## config.mk

```make
export PLATFORM = ihp-sg13g2
export DESIGN_NAME = tcam_match_resolver_flat
export DESIGN_NICKNAME = d
export VERILOG_FILES = /design/src/rtl/netwalk_tcam_pkg.sv /design/src/rtl/tcam_match_resolver_if.sv /design/src/rtl/tcam_prio_enc.sv /design/src/rtl/tcam_match_resolver.sv /design/src/flat_wrapper.sv
export SDC_FILE = /design/constraint.sdc
export NUM_CORES = 1
export LEC_CHECK = 0
export ABC_AREA = 1
export BUFFER_PORTS_ARGS = -buffer_cell sg13g2_buf_2
export CORE_UTILIZATION = 43
export DETAILED_ROUTE_END_ITERATION = 10
export HOLD_SLACK_MARGIN = 0.03
export PLACE_DENSITY = 0.91
export SYNTH_ARGS = -nofsm -noshare
export SYNTH_HDL_FRONTEND = slang
export SYNTH_SLANG_ARGS = --single-unit
```

## constraint.sdc

```tcl
create_clock -name clk -period 1 [get_ports clk]
set_clock_uncertainty 0.15 [all_clocks]
set_input_delay 0.1 -clock clk [delete_from_list [all_inputs] [get_ports clk]]
set_output_delay 0.1 -clock clk [all_outputs]
set_load 0.1 [all_outputs]
```

## src/rtl/netwalk_tcam_pkg.sv

```systemverilog
// Shared TCAM definitions: flow address width, group sizing and the {hit, addr} result record
// consumed by the action stage.
package netwalk_tcam_pkg;

    localparam int TCAM_ADDR_WIDTH  = 10;
    localparam int TCAM_NUM_ENTRIES = 16;
    localparam int TCAM_GROUP_WIDTH = 4;
    localparam int NUM_GROUPS       = TCAM_NUM_ENTRIES / TCAM_GROUP_WIDTH;

    typedef struct packed {
        logic                       hit;
        logic [TCAM_ADDR_WIDTH-1:0] addr;
    } tcam_result_t;

    // Index width of a WIDTH-bit encoder; a 1-bit encoder still carries a 1-bit index.
    function automatic int idx_width(input int width);
        return (width > 1) ? $clog2(width) : 1;
    endfunction

endpackage

```

## src/rtl/tcam_match_resolver_if.sv

```systemverilog
// Match-vector input and flow-result output of the TCAM priority resolver, both valid/ready.
// The slave modport is the resolver; the master modport is the match array plus action stage.
interface tcam_match_resolver_if #(
    parameter int NUM_ENTRIES     = 16,
    parameter int TCAM_ADDR_WIDTH = 10,
    parameter int STAT_WIDTH      = 32
);
    logic [NUM_ENTRIES-1:0]     match_vec;
    logic [NUM_ENTRIES-1:0]     entry_valid;
    logic                       match_valid;
    logic                       match_ready;
    logic                       result_valid;
    logic                       result_ready;
    logic                       result_hit;
    logic [TCAM_ADDR_WIDTH-1:0] result_addr;
    logic                       stat_clear;
    logic [STAT_WIDTH-1:0]      stat_lookups;
    logic [STAT_WIDTH-1:0]      stat_hits;

    modport master (
        output match_vec, entry_valid, match_valid, result_ready, stat_clear,
        input  match_ready, result_valid, result_hit, result_addr, stat_lookups, stat_hits
    );

    modport slave (
        input  match_vec, entry_valid, match_valid, result_ready, stat_clear,
        output match_ready, result_valid, result_hit, result_addr, stat_lookups, stat_hits
    );
endinterface

```

## src/rtl/tcam_prio_enc.sv

```systemverilog
// Lowest-set-bit encoder with any-flag; purely combinational, no handshake.
// idx_o is 0 when no bit is set.
module tcam_prio_enc
    import netwalk_tcam_pkg::idx_width;
#(
    parameter  int WIDTH = 4,
    localparam int IDXW  = idx_width(WIDTH)
) (
    input  logic [WIDTH-1:0] vec_i,
    output logic             any_o,
    output logic [IDXW-1:0]  idx_o
);

    assign any_o = |vec_i;

    always_comb begin
        idx_o = '0;
        for (int i = WIDTH - 1; i >= 0; i--) begin
            if (vec_i[i]) idx_o = IDXW'(i);
        end
    end

endmodule

```

## src/rtl/tcam_match_resolver.sv

```systemverilog
// Two-stage lowest-index TCAM hit resolver, result 2 cycles after acceptance, 1 lookup/cycle;
// stalls S2 then S1 under result backpressure. Counters compiled in with TCAM_RESOLVER_STATS_EN.
module tcam_match_resolver
    import netwalk_tcam_pkg::tcam_result_t;
    import netwalk_tcam_pkg::idx_width;
#(
    parameter int NUM_ENTRIES     = 16,
    parameter int TCAM_ADDR_WIDTH = 10,
    parameter int GROUP_WIDTH     = 4,
    parameter int STAT_WIDTH      = 32
) (
    input  logic                  clk,
    input  logic                  reset,
    tcam_match_resolver_if.slave  bus
);

    localparam int NGROUPS = NUM_ENTRIES / GROUP_WIDTH;
    localparam int GIW     = idx_width(GROUP_WIDTH);
    localparam int SIW     = idx_width(NGROUPS);

    logic [NUM_ENTRIES-1:0]     eff;
    logic [NGROUPS-1:0]         grp_any;
    logic [GIW-1:0]             grp_idx [NGROUPS];
    logic [NGROUPS-1:0]         any_q;
    logic [GIW-1:0]             idx_q   [NGROUPS];
    logic                       sel_any;
    logic [SIW-1:0]             sel_grp;
    logic [TCAM_ADDR_WIDTH-1:0] sel_addr;
    tcam_result_t               res_d, res_q;

    logic s1_valid_q, s1_valid_d;
    logic s2_valid_q, s2_valid_d;
    logic s1_load, s2_load, accept;

    assign eff = bus.match_vec & bus.entry_valid;

    for (genvar g = 0; g < NGROUPS; g++) begin : g_grp
        tcam_prio_enc #(.WIDTH(GROUP_WIDTH)) u_grp_enc (
            .vec_i (eff[g*GROUP_WIDTH +: GROUP_WIDTH]),
            .any_o (grp_any[g]),
            .idx_o (grp_idx[g])
        );
    end

    tcam_prio_enc #(.WIDTH(NGROUPS)) u_sel_enc (
        .vec_i (any_q),
        .any_o (sel_any),
        .idx_o (sel_grp)
    );

    // Stage occupancy register
    always_ff @(posedge clk) begin
        if (!reset) begin
            s1_valid_q <= 1'b0;
            s2_valid_q <= 1'b0;
        end else begin
            s1_valid_q <= s1_valid_d;
            s2_valid_q <= s2_valid_d;
        end
    end

    // Next-state: S2 advances when empty or drained, S1 when empty or S2 advances
    always_comb begin
        s2_load    = !s2_valid_q || bus.result_ready;
        s1_load    = !s1_valid_q || s2_load;
        accept     = bus.match_valid && s1_load;
        s1_valid_d = s1_valid_q;
        s2_valid_d = s2_valid_q;
        if (s2_load) s2_valid_d = s1_valid_q;
        if (s1_load) s1_valid_d = bus.match_valid;
    end

    always_comb begin
        bus.match_ready  = s1_load;
        bus.result_valid = s2_valid_q;
        bus.result_hit   = res_q.hit;
        bus.result_addr  = TCAM_ADDR_WIDTH'(res_q.addr);
    end

    always_ff @(posedge clk) begin
        if (!reset) begin
            any_q <= '0;
            for (int g = 0; g < NGROUPS; g++) idx_q[g] <= '0;
        end else if (accept) begin
            any_q <= grp_any;
            for (int g = 0; g < NGROUPS; g++) idx_q[g] <= grp_idx[g];
        end
    end

    always_comb begin
        sel_addr  = TCAM_ADDR_WIDTH'(sel_grp) * TCAM_ADDR_WIDTH'(GROUP_WIDTH)
                  + TCAM_ADDR_WIDTH'(idx_q[sel_grp]);
        res_d.hit  = sel_any;
        res_d.addr = sel_any ? sel_addr : '0;
    end

    // Result only moves when S2 advances, so it is held while the consumer stalls
    always_ff @(posedge clk) begin
        if (!reset) begin
            res_q <= '0;
        end else if (s2_load && s1_valid_q) begin
            res_q <= res_d;
        end
    end

`ifdef TCAM_RESOLVER_STATS_EN
    logic [STAT_WIDTH-1:0] lookups_q, lookups_d;
    logic [STAT_WIDTH-1:0] hits_q, hits_d;
    logic                  deliver;

    assign deliver = s2_valid_q && bus.result_ready;

    always_comb begin
        lookups_d = lookups_q;
        hits_d    = hits_q;
        if (bus.stat_clear) begin
            lookups_d = '0;
            hits_d    = '0;
        end else if (deliver) begin
            if (lookups_q != '1)              lookups_d = lookups_q + 1'b1;
            if (res_q.hit && (hits_q != '1))  hits_d    = hits_q + 1'b1;
        end
    end

    always_ff @(posedge clk) begin
        if (!reset) begin
            lookups_q <= '0;
            hits_q    <= '0;
        end else begin
            lookups_q <= lookups_d;
            hits_q    <= hits_d;
        end
    end

    assign bus.stat_lookups = lookups_q;
    assign bus.stat_hits    = hits_q;
`else
    logic unused_stat_clear;

    assign unused_stat_clear = bus.stat_clear;
    assign bus.stat_lookups  = {STAT_WIDTH{1'b0}};
    assign bus.stat_hits     = {STAT_WIDTH{1'b0}};
`endif

endmodule

```

## src/flat_wrapper.sv

```systemverilog
// flat-port wrapper written by rule: the top's interface ports become plain ports
module tcam_match_resolver_flat import netwalk_tcam_pkg::tcam_result_t; import netwalk_tcam_pkg::idx_width;
#(
    parameter int NUM_ENTRIES     = 16,
    parameter int TCAM_ADDR_WIDTH = 10,
    parameter int GROUP_WIDTH     = 4,
    parameter int STAT_WIDTH      = 32
)
  (clk, reset, bus_match_vec, bus_entry_valid, bus_match_valid, bus_result_ready, bus_stat_clear, bus_match_ready, bus_result_valid, bus_result_hit, bus_result_addr, bus_stat_lookups, bus_stat_hits);
  tcam_match_resolver_if #(.NUM_ENTRIES(NUM_ENTRIES), .TCAM_ADDR_WIDTH(TCAM_ADDR_WIDTH), .STAT_WIDTH(STAT_WIDTH)) bus_i ();
  input  logic clk;
  input  logic reset;
  input wire logic [$bits(bus_i.match_vec)-1:0] bus_match_vec;
  input wire logic [$bits(bus_i.entry_valid)-1:0] bus_entry_valid;
  input wire logic [$bits(bus_i.match_valid)-1:0] bus_match_valid;
  input wire logic [$bits(bus_i.result_ready)-1:0] bus_result_ready;
  input wire logic [$bits(bus_i.stat_clear)-1:0] bus_stat_clear;
  output wire logic [$bits(bus_i.match_ready)-1:0] bus_match_ready;
  output wire logic [$bits(bus_i.result_valid)-1:0] bus_result_valid;
  output wire logic [$bits(bus_i.result_hit)-1:0] bus_result_hit;
  output wire logic [$bits(bus_i.result_addr)-1:0] bus_result_addr;
  output wire logic [$bits(bus_i.stat_lookups)-1:0] bus_stat_lookups;
  output wire logic [$bits(bus_i.stat_hits)-1:0] bus_stat_hits;
  assign bus_i.match_vec = bus_match_vec;
  assign bus_i.entry_valid = bus_entry_valid;
  assign bus_i.match_valid = bus_match_valid;
  assign bus_i.result_ready = bus_result_ready;
  assign bus_i.stat_clear = bus_stat_clear;
  assign bus_match_ready = bus_i.match_ready;
  assign bus_result_valid = bus_i.result_valid;
  assign bus_result_hit = bus_i.result_hit;
  assign bus_result_addr = bus_i.result_addr;
  assign bus_stat_lookups = bus_i.stat_lookups;
  assign bus_stat_hits = bus_i.stat_hits;
  tcam_match_resolver #(.NUM_ENTRIES(NUM_ENTRIES), .TCAM_ADDR_WIDTH(TCAM_ADDR_WIDTH), .GROUP_WIDTH(GROUP_WIDTH), .STAT_WIDTH(STAT_WIDTH)) u_core (.clk(clk), .reset(reset), .bus(bus_i));
endmodule
```

**Yosys cells after proc, flatten, opt, wreduce, memory -nomap -nowiden**

Memories as Yosys holds them, arrays and structs flattened.
Index checks and enable logic that the tools add are counted.

- Register bits: 17
- Logic and storage cells: 52
- Bits in writable memories: 8
- Memories: 1
- Input port bits: 37

- Bitwise gates (word level): 5
- Mux-type cells: 29
- Reductions and logical operators: 11
- $add $sub $neg: 1

Memories:

| memory | depth | width | read ports | clocked after memory_dff | write ports | line | text |
|---|---|---|---|---|---|---|---|
| u_core.idx_q | 4 | 2 | 1 | 0 | 4 | tcam_match_resolver.sv:25 | `logic [GIW-1:0] idx_q [NGROUPS];` |

Operators with widths:

| kind | count |
|---|---|
| 2-bit 2-to-1 mux | 24 |
| 4-bit OR reduction | 5 |
| 16-bit bitwise AND | 1 |
| 10-bit 2-to-1 mux | 1 |
| 4-bit by 2-bit adder with 5-bit output | 1 |
| 1-bit 2-to-1 mux | 4 |
| 1-bit OR | 4 |
| 1-bit logical AND | 2 |
| 1-bit zero test | 2 |
| 1-bit logical OR | 2 |

**Longest topological paths before layout**

Gate-level depths: netlist of run 1.

- Word-level depth: 8
- Gate-level depth with buffers: 9
- Mapped depth without buffers: 9

**Cells and area by module**

Synthesis of run 1 repeated with hierarchy kept, for this count alone.

- Cell total of the unflattened synthesis: 237
- Area, all modules: 2,592.7 um^2

Modules (own cells, without submodules):

| module | area an instance (um^2) | cells each | times used | seq. area each (um^2) |
|---|---|---|---|---|
| tcam_match_resolver | 2,293.3 | 202 | 1 | 930.8 |
| tcam_prio_enc | 59.9 | 7 | 5 | 0.0 |

**Worst setup path after synthesis of run 1**

Ideal clock, no wire load.

- Path type: reg2reg
- From: reg u_core.s2_valid_q, in the netlist u_core.bus.result_valid
- To: reg u_core.s1_valid_q
- Slack: -0.334 ns
- Period minus slack after synthesis: 1.334 ns
- Data arrival time: 1.053 ns
- Library setup time: 0.131 ns
- Cell stages (with the launch flop): 5
- Buffers on the path: 0
- Cell sequence: dfrbpq_1 nand2b_2 nor2_2 inv_1 a21oi_1

- Cells in the longest elaborated chain, start to end: 3

RTL lines:

| what | line | text |
|---|---|---|
| start: declaration | tcam_match_resolver.sv:32 | `logic s2_valid_q, s2_valid_d;` |
| start signal: assignment | tcam_match_resolver.sv:58 | `s2_valid_q <= s2_valid_d;` |
| 1-bit zero test | tcam_match_resolver.sv:64 | `s2_load = !s2_valid_q \|\| bus.result_ready;` |
| 1-bit logical OR | tcam_match_resolver.sv:64 |  |
| 1-bit logical OR | tcam_match_resolver.sv:65 | `s1_load = !s1_valid_q \|\| s2_load;` |
| via bus_match_ready | flat_wrapper.sv:18 | `output wire logic [$bits(bus_i.match_ready)-1:0] bus_match_ready;` |
| end signal: assignment | tcam_match_resolver.sv:57 | `s1_valid_q <= s1_valid_d;` |
| end: declaration | tcam_match_resolver.sv:31 | `logic s1_valid_q, s1_valid_d;` |

The timed path passes the listed nets, and every way through them passes these cells.
A chain may end at the register's enable or synchronous reset.

**Worst setup path after layout of run 1**

- From: reg u_core.any_q[2]
- To: reg u_core.res_q, in the netlist u_core.bus.result_addr[0]

- Cells in the longest elaborated chain, start to end: 6
- Elaborated cells between the ends (all ways): 7
- Classes of those cells: add/sub (1); mux (4); reduce/logical (1); memory (1)

RTL lines:

| what | line | text |
|---|---|---|
| start: declaration | tcam_match_resolver.sv:24 | `logic [NGROUPS-1:0] any_q;` |
| start signal: assignment | tcam_match_resolver.sv:85 | `any_q <= grp_any;` |
| 2-bit 2-to-1 mux (3 in a row) | tcam_prio_enc.sv:19 | `if (vec_i[i]) idx_o = IDXW'(i);` |
| memory 4 x 2 bit | n/a |  |
| 4-bit by 2-bit adder with 5-bit output | tcam_match_resolver.sv:92 | `+ TCAM_ADDR_WIDTH'(idx_q[sel_grp]);` |
| 10-bit 2-to-1 mux (*) | tcam_match_resolver.sv:94 | `res_d.addr = sel_any ? sel_addr : '0;` |
| end signal: assignment | tcam_match_resolver.sv:102 | `res_q <= res_d;` |
| end: declaration | tcam_match_resolver.sv:29 | `tcam_result_t res_d, res_q;` |

Every way passes the cells marked *; elsewhere a longest branch is shown, timed or not.

==> results.json, run 1 <==
{
  "syn-mean-instance-area_um2": 11.49,
  "vias": 1277,
  "initial_core_util_pct": 45.72,
  "cpMaxStageDelayCell": "sg13g2_dfrbpq_2",
  "detail_route.first_pass.iterations": 4,
  "antenna_found_initial": 0,
  "gp_congestion": 0.5827,
  "rsz_0062_raised_after_global_routing": "true",
  "critical_path_buf_inv_count": 1,
  "fanout_violations": 0,
  "floorplan.io_pins": 114,
  "tap-cell-count": 0,
  "synthesis.area_mm2": 0.002459,
  "setup.worst_path.end_class": "flip-flop",
  "overall_power_after_layout_mw": 2.310,
  "clkSlewWorstSetupHoldPaths_ns": 0.04,
  "place_hpwl_um": 4924,
  "worst_path_max_stage_delay_ns": 0.20,
  "static-leakage-power_nw": 137.9,
  "tritoncts": "done",
  "max_cap_viol_count": 0,
  "period_minus_slack_ns": 1.012,
  "criticalPathCategory": "reg -> reg",
  "power_density_over_the_cells_mw_per_mm2": 667.6,
  "finish.net_count": 347,
  "design.core.area_mm2": 0.005378,
  "max_slew.worst_pin.slew_ns": 0.2159,
  "outcome": "complete, but fails checks",
  "worst_ir_drop_vdd_mv": 7.294,
  "level_count_of_the_clock_h_tree": 2,
  "dominant_cell_type_by_count_on_the_critical_path": "sg13g2_nand2_2",
  "grt_overflow": 0,
  "critical_path_arrival_ns": 0.92,
  "hold_viol_final": 0,
  "layout-area-overhead-vs-synth_pct": 40.74,
  "yosysSeqAreaShare_pct": 37.86,
  "die_w_um": 110.6,
  "layout.area.seq_um2": 939.9,
  "critPathRequiredTime_ns": 0.91,
  "yosysWarningCount": 1,
  "footprint_of_the_multi_input_gates_um2": 854.6,
  "detailedRoute.firstIterationViolations": 75,
  "grt_first_pass_wirelength_um": 8870,
  "launching_instance_or_port_of_the_critical_path": "u_core.any_q[2]$_SDFFE_PN0P_",
  "timing.hold.ws_ns": 0.03721,
  "maximum_number_of_pins_on_one_net_before_global_route_repair": 9,
  "critical_path.top_delay_family": "simple AND/OR/NAND/NOR gates",
  "cts.root.buffer_cell": "sg13g2_buf_4",
  "overall_fraction_of_global_route_tracks_in_use_pct": 6.649,
  "place.port_buffers": 42,
  "pnr_worst_setup_slack_ns": -0.01172,
  "period_share_pct": 101.2,
  "worstHoldPathType": "in -> reg",
  "cts.sinks": 19,
  "critical_path.startpoint_type": "flip-flop",
  "viasPerCell": 4.133,
  "setup_viol": 1,
  "ys_ff_latch": 19,
  "crit_path_max_fanout": 5,
  "place.detailed.instances": 278,
  "maxSlewHeadroom_pct": 91.39,
  "dieArea_mm2": 0.01224,
  "die_h_um": 110.6,
  "worstSkewPairLatency_ns": 0.19,
  "critical_path.reg2reg.startpoint": "u_core.any_q[2]$_SDFFE_PN0P_",
  "num_cts_buffers": 5,
  "totalWireLength_um": 6009,
  "drc": 0,
  "violations": "setup timing",
  "wire_per_inst_um": 19.45,
  "number_of_antenna_violating_nets_in_the_routed_design": 0,
  "num_antenna_cells": 0,
  "crit_chain": "inv_4 > nand2_2 > nand2_2 > nand2_2 > nand2_2 > nand3_1 > nand2_1 > nand2_1 > a21oi_1",
  "nFillCells": 299,
  "placement_rows": 19,
  "worst-r2r-setup-slack_ns": -0.01,
  "share_of_cells_above_drive_strength_1_pct": 27.18,
  "synthDistinctLibCells": 20,
  "number_of_global_route_vias_before_repair": 1319,
  "max_clock_freq_mhz": 988.4,
  "min-delay-start": "bus_match_vec[13]",
  "slew_violations": 0,
  "max-clock-path-buffers": 2,
  "syn-instance-count": 214,
  "final-instance-count-excl-fill": 309
}
-- where the power goes --
part / internal, mW / switching, mW
clock: 0.186 / 0.164
sequential: 1.09 / 0.0161
combinational: 0.148 / 0.709
-- cell usage after synthesis --
| cell type | count | area (um2) |
|---|---|---|
| sg13g2_a21oi_1 | 7 | 63.50 |
| sg13g2_nand3_1 | 11 | 99.79 |
| sg13g2_nand2b_2 | 1 | 14.52 |
| sg13g2_nand3b_1 | 1 | 12.70 |
| sg13g2_nand2_1 | 38 | 275.8 |
| sg13g2_nand2_2 | 4 | 43.55 |
| sg13g2_inv_2 | 5 | 36.29 |
| sg13g2_buf_8 | 1 | 23.59 |
| sg13g2_nand4_1 | 2 | 21.77 |
| sg13g2_buf_1 | 70 | 508.0 |
| sg13g2_nor2b_1 | 2 | 18.14 |
| sg13g2_tiehi | 1 | 7.258 |
| sg13g2_tielo | 1 | 7.258 |
| sg13g2_dfrbpq_1 | 19 | 930.8 |
| sg13g2_nor2_2 | 4 | 43.55 |
| sg13g2_o21ai_1 | 23 | 208.7 |
| sg13g2_inv_1 | 21 | 114.3 |
| sg13g2_nor2_1 | 1 | 7.258 |
| sg13g2_a22oi_1 | 1 | 10.85 |
| sg13g2_inv_4 | 1 | 10.89 |
-- placed cells by master, fill, tap and decap left out, drive strengths merged --
master,synthesis,layout
nand2b,1,1
dfrbpq,19,19
dlygate4sd3,0,13
nor2,5,5
a22oi,1,1
nand2,42,42
nand3b,1,1
inv,27,28
tiehi,1,19
nor2b,2,2
tielo,1,70
nand4,2,2
a21oi,7,7
buf,71,65
nand3,11,11
o21ai,23,23
-- stage by stage --
stage,cell area [um2],util (%),TNS (ns),setup slack (ns)
after floorplan,3094,-,-0.8940,-0.08341
after CTS,3290,61.17,-0.002250,-0.002250
after global placement,2990,55.60,0,0.02878
after detailed placement,2990,55.60,-0.02244,-0.01470
after global routing,3460,64.34,-0.7834,-0.08074
final,3460,64.34,-0.01172,-0.01172
-- flip-flops by register name, summed over array words and instances, names as in the netlist --
| register | cells |
|---|---|
| u_core.bus.result_addr | 4 |
| u_core.any_q | 4 |
| u_core.bus.result_hit | 1 |
| u_core.bus.result_valid | 1 |
| u_core.idx_q | 8 |
| u_core.s1_valid_q | 1 |
-- metal layers --
| layer | vias to the layer above | track usage [%] | wire (um) |
|---|---|---|---|
| Metal3 | 42 | 9.624 | 2334 |
| Metal1 | 715 | - | - |
| Metal5 | - | 0 | 0 |
| Metal2 | 520 | 18.01 | 3509 |
| Metal4 | 0 | 0.07883 | 165 |
-- worst min-delay path: cells and delay by family --
family / cells / cell delay (ns)
AO/OA/AOI/OAI: 1 / 0.04
AND/OR/NAND/NOR: 2 / 0.14
buffers and inverters: 1 / 0.05
-- worst paths after layout --
check / cells past startpoint / end
max: 9 / u_core.bus.result_addr[0]$_SDFFE_PN0P_
min: 4 / u_core.idx_q[3][1]$_SDFFCE_PP0P_
max reg2reg: 9 / u_core.bus.result_addr[0]$_SDFFE_PN0P_
min reg2reg: 2 / u_core.idx_q[3][1]$_SDFFCE_PP0P_
-- final cells by class --
cell class                      count  share of cell area, %
Tie cell                           89                  18.67
Inverter                           27                  5.034
Clock inverter                      1                 0.1573
Multi-Input combinational cell     95                  24.70
Sequential cell                    19                  27.16
Clock buffer                        5                  2.098
Timing Repair Buffer               73                  22.18
-- logic make-up after synthesis --
group,share of synthesized area (%)
buf+inv,28.19
simple gates,21.85
compound gates,11.51
flops,37.86
other cells,0.5904
-- repair_timing --
| action | 4_1_cts | 5_1_grt |
|---|---|---|
| resized for setup | 2 | 22 |
| setup buffers | 0 | 12 |
| pin swaps | 3 | 11 |
| setup endpoints to repair | 3 | 15 |
| hold endpoints to repair | 12 | 0 |
| hold buffers | 13 | 0 |
Power figures use the tool's default switching activity.
==> run 2, diff against run 1 <==
HOLD_SLACK_MARGIN = 0.08   (was 0.03)
==> run 2 against run 1 <==
Effect of this change: maximum frequency is 0.69% lower; global-route usage is 0.69 points higher; the flow finishes with violations (hold timing, setup timing); clock power is 1% lower; non-clock buffer count is 17 higher; largest cell class is now non-clock buffers; power is 2.0% higher; setup slack worse by 0.0070 ns; critical path depth stayed put; sequential power hardly changed.
==> results.json, run 2 (synthesis results as in run 1) <==
{
  "tritoncts": "done",
  "critical_path.startpoint_type": "flip-flop",
  "hold_path_end": "u_core.bus.result_addr[2]$_SDFFE_PN0P_",
  "wire_per_inst_um": 20.36,
  "grt_use_metal2_pct": 20.54,
  "drc": 0,
  "worstHoldPathType": "in -> reg",
  "detail_route.first_pass.iterations": 4,
  "share_of_cells_above_drive_strength_1_pct": 26.38,
  "place_hpwl_um": 4924,
  "netSwitchingPower_mw": 0.8948,
  "gr-usage-metal3_pct": 10.06,
  "criticalPathCategory": "reg -> reg",
  "placement_rows": 19,
  "number_of_global_route_vias_before_repair": 1385,
  "clkSlewWorstSetupHoldPaths_ns": 0.04,
  "pwr-share-clk_pct": 14.7,
  "mostFrequentLayoutCell": "sg13g2_tielo",
  "timing.hold.ws_ns": -0.04318,
  "grt_overflow": 0,
  "timing.rr.end": "u_core.bus.result_addr[0]$_SDFFE_PN0P_",
  "footprint_of_the_multi_input_gates_um2": 854.6,
  "crit_path_max_fanout": 5,
  "mostFrequentLayoutCells": "sg13g2_tielo (70), sg13g2_buf_2 (43), sg13g2_nand2_1 (33)",
  "final-instance-count-excl-fill": 326,
  "seqPwrFrac_pct": 46.8,
  "totalWireLength_um": 6637,
  "max_cap_viol_count": 0,
  "initial_core_util_pct": 45.72,
  "max_clock_freq_mhz": 981.6,
  "cts.root.buffer_cell": "sg13g2_buf_4",
  "dieArea_mm2": 0.01224,
  "min-delay-start": "reset",
  "critPathRequiredTime_ns": 0.91,
  "metal4_length_um": 165,
  "design.core.area_mm2": 0.005378,
  "static-leakage-power_nw": 125.4,
  "place.detailed.instances": 278,
  "num_cts_buffers": 5,
  "gp_congestion": 0.5827,
  "num_antenna_cells": 0,
  "slew_violations": 0,
  "maximum_number_of_pins_on_one_net_before_global_route_repair": 9,
  "detailedRoute.firstIterationViolations": 67,
  "worstSkewPairLatency_ns": 0.19,
  "reg2reg_depth": 9,
  "layout-area-overhead-vs-synth_pct": 52.99,
  "groute.layer.metal4.usage_pct": 0.1971,
  "sw_frac_of_total_pct": 37.98,
  "die_h_um": 110.6,
  "antenna_found_initial": 0,
  "viasPerCell": 4.233,
  "worst-r2r-setup-slack_ns": -0.02,
  "place.port_buffers": 42,
  "maxSlewHeadroom_pct": 91.39,
  "die_w_um": 110.6,
  "violations": "hold timing, setup timing",
  "totalNegativeSetupSlack_ns": -0.01877,
  "grt.busiest_layer": "Metal2",
  "vias": 1380,
  "nFillCells": 279,
  "fanout_violations": 0,
  "rsz_0062_raised_after_global_routing": "true",
  "overall_fraction_of_global_route_tracks_in_use_pct": 7.341,
  "p_int_mw": 1.461,
  "grt_first_pass_wirelength_um": 9756,
  "finish.net_count": 364,
  "period_share_pct": 101.9,
  "power_density_over_the_cells_mw_per_mm2": 626.4,
  "hold_buffer_count_at_cts": 30,
  "wl_metal3_um": 2533,
  "max_slew.worst_pin.slew_ns": 0.2159,
  "layout.area.seq_um2": 939.9,
  "metal2Wirelength_um": 3938,
  "combinationalPowerShare_pct": 38.5,
  "pnr_worst_setup_slack_ns": -0.01877,
  "min_delay_path_depth": 3,
  "period_minus_slack_ns": 1.019,
  "floorplan.io_pins": 114,
  "worst_ir_drop_vdd_mv": 7.569,
  "level_count_of_the_clock_h_tree": 2,
  "setup_viol": 1,
  "cts.sinks": 19,
  "largest_register_ffs": 8,
  "setup.worst_path.end_class": "flip-flop",
  "regMostFlops": "u_core.idx_q",
  "critical_path.reg2reg.startpoint": "u_core.any_q[2]$_SDFFE_PN0P_",
  "number_of_antenna_violating_nets_in_the_routed_design": 0,
  "outcome": "complete, but fails checks",
  "max-clock-path-buffers": 2,
  "hold_viol_final": 2,
  "critical_path_arrival_ns": 0.93,
  "tap-cell-count": 0
}
run 2: worst max-delay path by stage:
stage	start	endpoint	slack [ns]	cells past startpoint
final	u_core.any_q[2]$_SDFFE_PN0P_	u_core.bus.result_addr[0]$_SDFFE_PN0P_	-0.02	9
after CTS	u_core.bus.result_valid$_SDFFE_PN0P_	u_core.any_q[3]$_SDFFE_PN0P_	-0.002	7
after global placement	bus_result_ready	u_core.idx_q[2][0]$_SDFFCE_PP0P_	0.03	9
after global routing	u_core.any_q[2]$_SDFFE_PN0P_	u_core.bus.result_addr[0]$_SDFFE_PN0P_	-0.09	9
after detailed placement	bus_result_ready	u_core.any_q[3]$_SDFFE_PN0P_	-0.01	8
after floorplan	u_core.bus.result_valid$_SDFFE_PN0P_	u_core.any_q[0]$_SDFFE_PN0P_	-0.08	7
run 2: critical path, stage by stage (launching register included):
cell	delay, ns
sg13g2_dfrbpq_2	0.20
sg13g2_inv_4	0.03
sg13g2_nand2_2	0.03
sg13g2_nand2_2	0.09
sg13g2_buf_1	0.10
sg13g2_nand3_1	0.04
sg13g2_nand3_1	0.08
sg13g2_nand2_1	0.05
sg13g2_nand2_1	0.05
sg13g2_a21oi_1	0.06
run 2: power groups by stage:
stage	registers [mW]	clock network, mW	logic, mW
floorplan	1.15	0	0.690
global placement	1.11	0	0.761
detailed placement	1.11	0	0.768
CTS	1.10	0.360	0.841
global route	1.11	0.393	0.952
finish	1.10	0.346	0.907
run 2: repair_timing:
action	4_1_cts	5_1_grt
pin swaps	3	9
hold endpoints to repair	16	4
setup endpoints to repair	3	15
gates resized for setup	2	25
setup buffers	0	12
run 2: per-stage QoR:
step                      utilization, %  power, mW  area (um2)  setup slack, ns
after floorplan                        -      1.842        3094         -0.08341
after global placement             55.60      1.867        2990          0.02878
after detailed placement           55.60      1.876        2990         -0.01470
after CTS                          66.33      2.298        3567        -0.002250
after global routing               69.94      2.450        3761         -0.09175
final                              69.94      2.356        3761         -0.01877
run 2: layout make-up:
class / count / share of cell area [%]
Sequential cell: 19 / 24.99
Clock inverter: 1 / 0.1447
Tie cell: 89 / 17.17
Clock buffer: 5 / 1.930
Multi-Input combinational cell: 95 / 22.72
Inverter: 27 / 4.679
Timing Repair Buffer: 90 / 28.36
run 2: routing by layer:
| layer | up-vias | share of wire [%] |
|---|---|---|
| Metal5 | - | 0 |
| Metal3 | 37 | 38 |
| Metal4 | 0 | 2.5 |
| Metal2 | 594 | 59 |
| Metal1 | 749 | - |
==> run 3, diff against run 2 <==
clock period = 1.1 ns   (was 1 ns; I/O delays follow)
==> run 3 against run 2 <==
Effect of this change: the run now ends clean; hold slack improved by 0.11 ns; clock power is 6.9% lower; first-iteration DRC count up 1.5%; largest cell class unchanged; largest power group unchanged.
==> results.json, run 3 (synthesis results as in run 1) <==
{
  "worstSkewPairLatency_ns": 0.19,
  "place.port_buffers": 42,
  "share_of_cells_above_drive_strength_1_pct": 20.50,
  "layout.core_utilization_pct": 67.48,
  "mostFrequentLayoutCells": "sg13g2_tielo (70), sg13g2_buf_2 (42), sg13g2_nand2_1 (38)",
  "gp_congestion": 0.5807,
  "largest_register_ffs": 8,
  "outcome": "finished clean",
  "fanout_violations": 0,
  "place.detailed.instances": 275,
  "criticalPathCategory": "in -> reg",
  "max_clock_freq_mhz": 952.4,
  "rsz_0062_raised_after_global_routing": "false",
  "overall_fraction_of_global_route_tracks_in_use_pct": 7.308,
  "die_h_um": 110.6,
  "max-clock-path-buffers": 2,
  "dieArea_mm2": 0.01224,
  "viasPerCell": 4.123,
  "place_hpwl_um": 4775,
  "finish.net_count": 355,
  "pnr_worst_setup_slack_ns": 0.05006,
  "layout-area-overhead-vs-synth_pct": 47.60,
  "period_share_pct": 95.45,
  "slew_violations": 0,
  "overall_power_after_layout_mw": 2.112,
  "maximum_number_of_pins_on_one_net_before_global_route_repair": 9,
  "detail_route.first_pass.iterations": 4,
  "static-leakage-power_nw": 134.8,
  "clkSlewWorstSetupHoldPaths_ns": 0.04,
  "period_minus_slack_ns": 1.050,
  "level_count_of_the_clock_h_tree": 2,
  "p_int_mw": 1.308,
  "grt_overflow": 0,
  "power_density_over_the_cells_mw_per_mm2": 581.9,
  "number_of_antenna_violating_nets_in_the_routed_design": 0,
  "setup.worst_path.end_class": "flip-flop",
  "tap-cell-count": 0,
  "setup_viol": 0,
  "worst_ir_drop_vdd_mv": 4.245,
  "detailedRoute.firstIterationViolations": 68,
  "seqPwrFrac_pct": 47.2,
  "max_slew.worst_pin.slew_ns": 0.2183,
  "maxSlewHeadroom_pct": 91.29,
  "post_cts.resized_instances": 0,
  "timing.hold.ws_ns": 0.06944,
  "num_cts_buffers": 5,
  "totalNegativeSetupSlack_ns": 0,
  "num_antenna_cells": 0,
  "nFillCells": 270,
  "grt_first_pass_wirelength_um": 9547,
  "max_cap_viol_count": 0,
  "initial_core_util_pct": 45.72,
  "pwr-share-clk_pct": 15.2,
  "wire_per_inst_um": 20.20,
  "final-instance-count-excl-fill": 317,
  "post_dp_area_mm2": 0.002972,
  "antenna_found_initial": 0,
  "layout.area.seq_um2": 932.6,
  "number_of_global_route_vias_before_repair": 1389,
  "design.core.area_mm2": 0.005378,
  "postLayoutCellArea_mm2": 0.003629,
  "cts.sinks": 19,
  "hold_viol_final": 0,
  "regMostFlops": "u_core.idx_q",
  "mostFrequentLayoutCell": "sg13g2_tielo",
  "footprint_of_the_multi_input_gates_um2": 820.1,
  "critical_path_arrival_ns": 0.96,
  "sw_frac_of_total_pct": 38.05,
  "die_w_um": 110.6,
  "placement_rows": 19,
  "worstHoldPathType": "in -> reg",
  "floorplan.io_pins": 114,
  "combinationalPowerShare_pct": 37.6,
  "critPathRequiredTime_ns": 1.01,
  "tritoncts": "done",
  "drc": 0,
  "netSwitchingPower_mw": 0.8035,
  "cts.root.buffer_cell": "sg13g2_buf_4",
  "totalWireLength_um": 6403,
  "vias": 1307,
  "dp_slack_ns": 0.06055,
  "critical_path.startpoint_type": "input port",
  "crit_path_max_fanout": 6
}
-- run 3: cell types whose count changed in the layout (fill, tap and decap cells not counted), moves of 2 or more --
cell | previous run | this run
sg13g2_dfrbpq_2 | 5 | 1
sg13g2_dfrbpq_1 | 14 | 18
sg13g2_nor2b_2 | 2 | 0
sg13g2_buf_1 | 12 | 3
sg13g2_inv_4 | 3 | 1
sg13g2_nand2_2 | 9 | 4
sg13g2_buf_8 | 3 | 0
sg13g2_nand2_1 | 33 | 38
sg13g2_inv_1 | 18 | 21
sg13g2_nor2b_1 | 0 | 2
sg13g2_dlygate4sd3_1 | 30 | 35
-- run 3: worst max-delay path, stage by stage --
cell	delay, ns
sg13g2_dlygate4sd3_1	0.35
sg13g2_buf_2	0.10
sg13g2_inv_2	0.06
sg13g2_nor2_2	0.08
sg13g2_inv_2	0.07
sg13g2_buf_4	0.10
sg13g2_o21ai_1	0.09
-- run 3: power groups by stage --
stage                     combinational (mW)  clock (mW)  sequential [mW]
after global routing                   0.833       0.361            0.998
final                                  0.794       0.322            0.996
after floorplan                        0.628           0             1.05
after global placement                 0.691           0             1.01
after CTS                              0.770       0.328            0.996
after detailed placement               0.697           0             1.01
-- run 3: cell type report --
type | instances | area share (%)
Tie cell | 89 | 17.80
Sequential cell | 19 | 25.70
Inverter | 27 | 4.500
Clock buffer | 5 | 2.000
Clock inverter | 1 | 0.1500
Timing Repair Buffer | 81 | 27.25
Multi-Input combinational cell | 95 | 22.60
-- run 3: final timing paths --
| check | start | endpoint | slack [ns] | cells after the start |
|---|---|---|---|---|
| worst max-delay path | reset | u_core.any_q[1]$_SDFFE_PN0P_ | 0.05 | 7 |
| worst min-delay path | bus_result_ready | u_core.s1_valid_q$_SDFFE_PN0P_ | 0.07 | 5 |
| worst max register to register | u_core.s1_valid_q$_SDFFE_PN0P_ | u_core.idx_q[2][0]$_SDFFCE_PP0P_ | 0.09 | 8 |
| worst min register to register | u_core.bus.result_addr[0]$_SDFFE_PN0P_ | u_core.bus.result_addr[0]$_SDFFE_PN0P_ | 0.15 | 2 |
-- run 3: what timing repair did --
item                       CTS  global route
setup endpoints to repair    0             1
hold endpoints to repair    16             1
setup buffers                0             1
hold buffers                34             1
-- run 3: routing by layer --
metal | global-route usage (%) | vias up | wire length [um]
Metal5 | 0 | - | 0
Metal4 | 0.3547 | 0 | 212
Metal3 | 9.566 | 34 | 2393
Metal2 | 20.89 | 543 | 3797
Metal1 | - | 730 | -
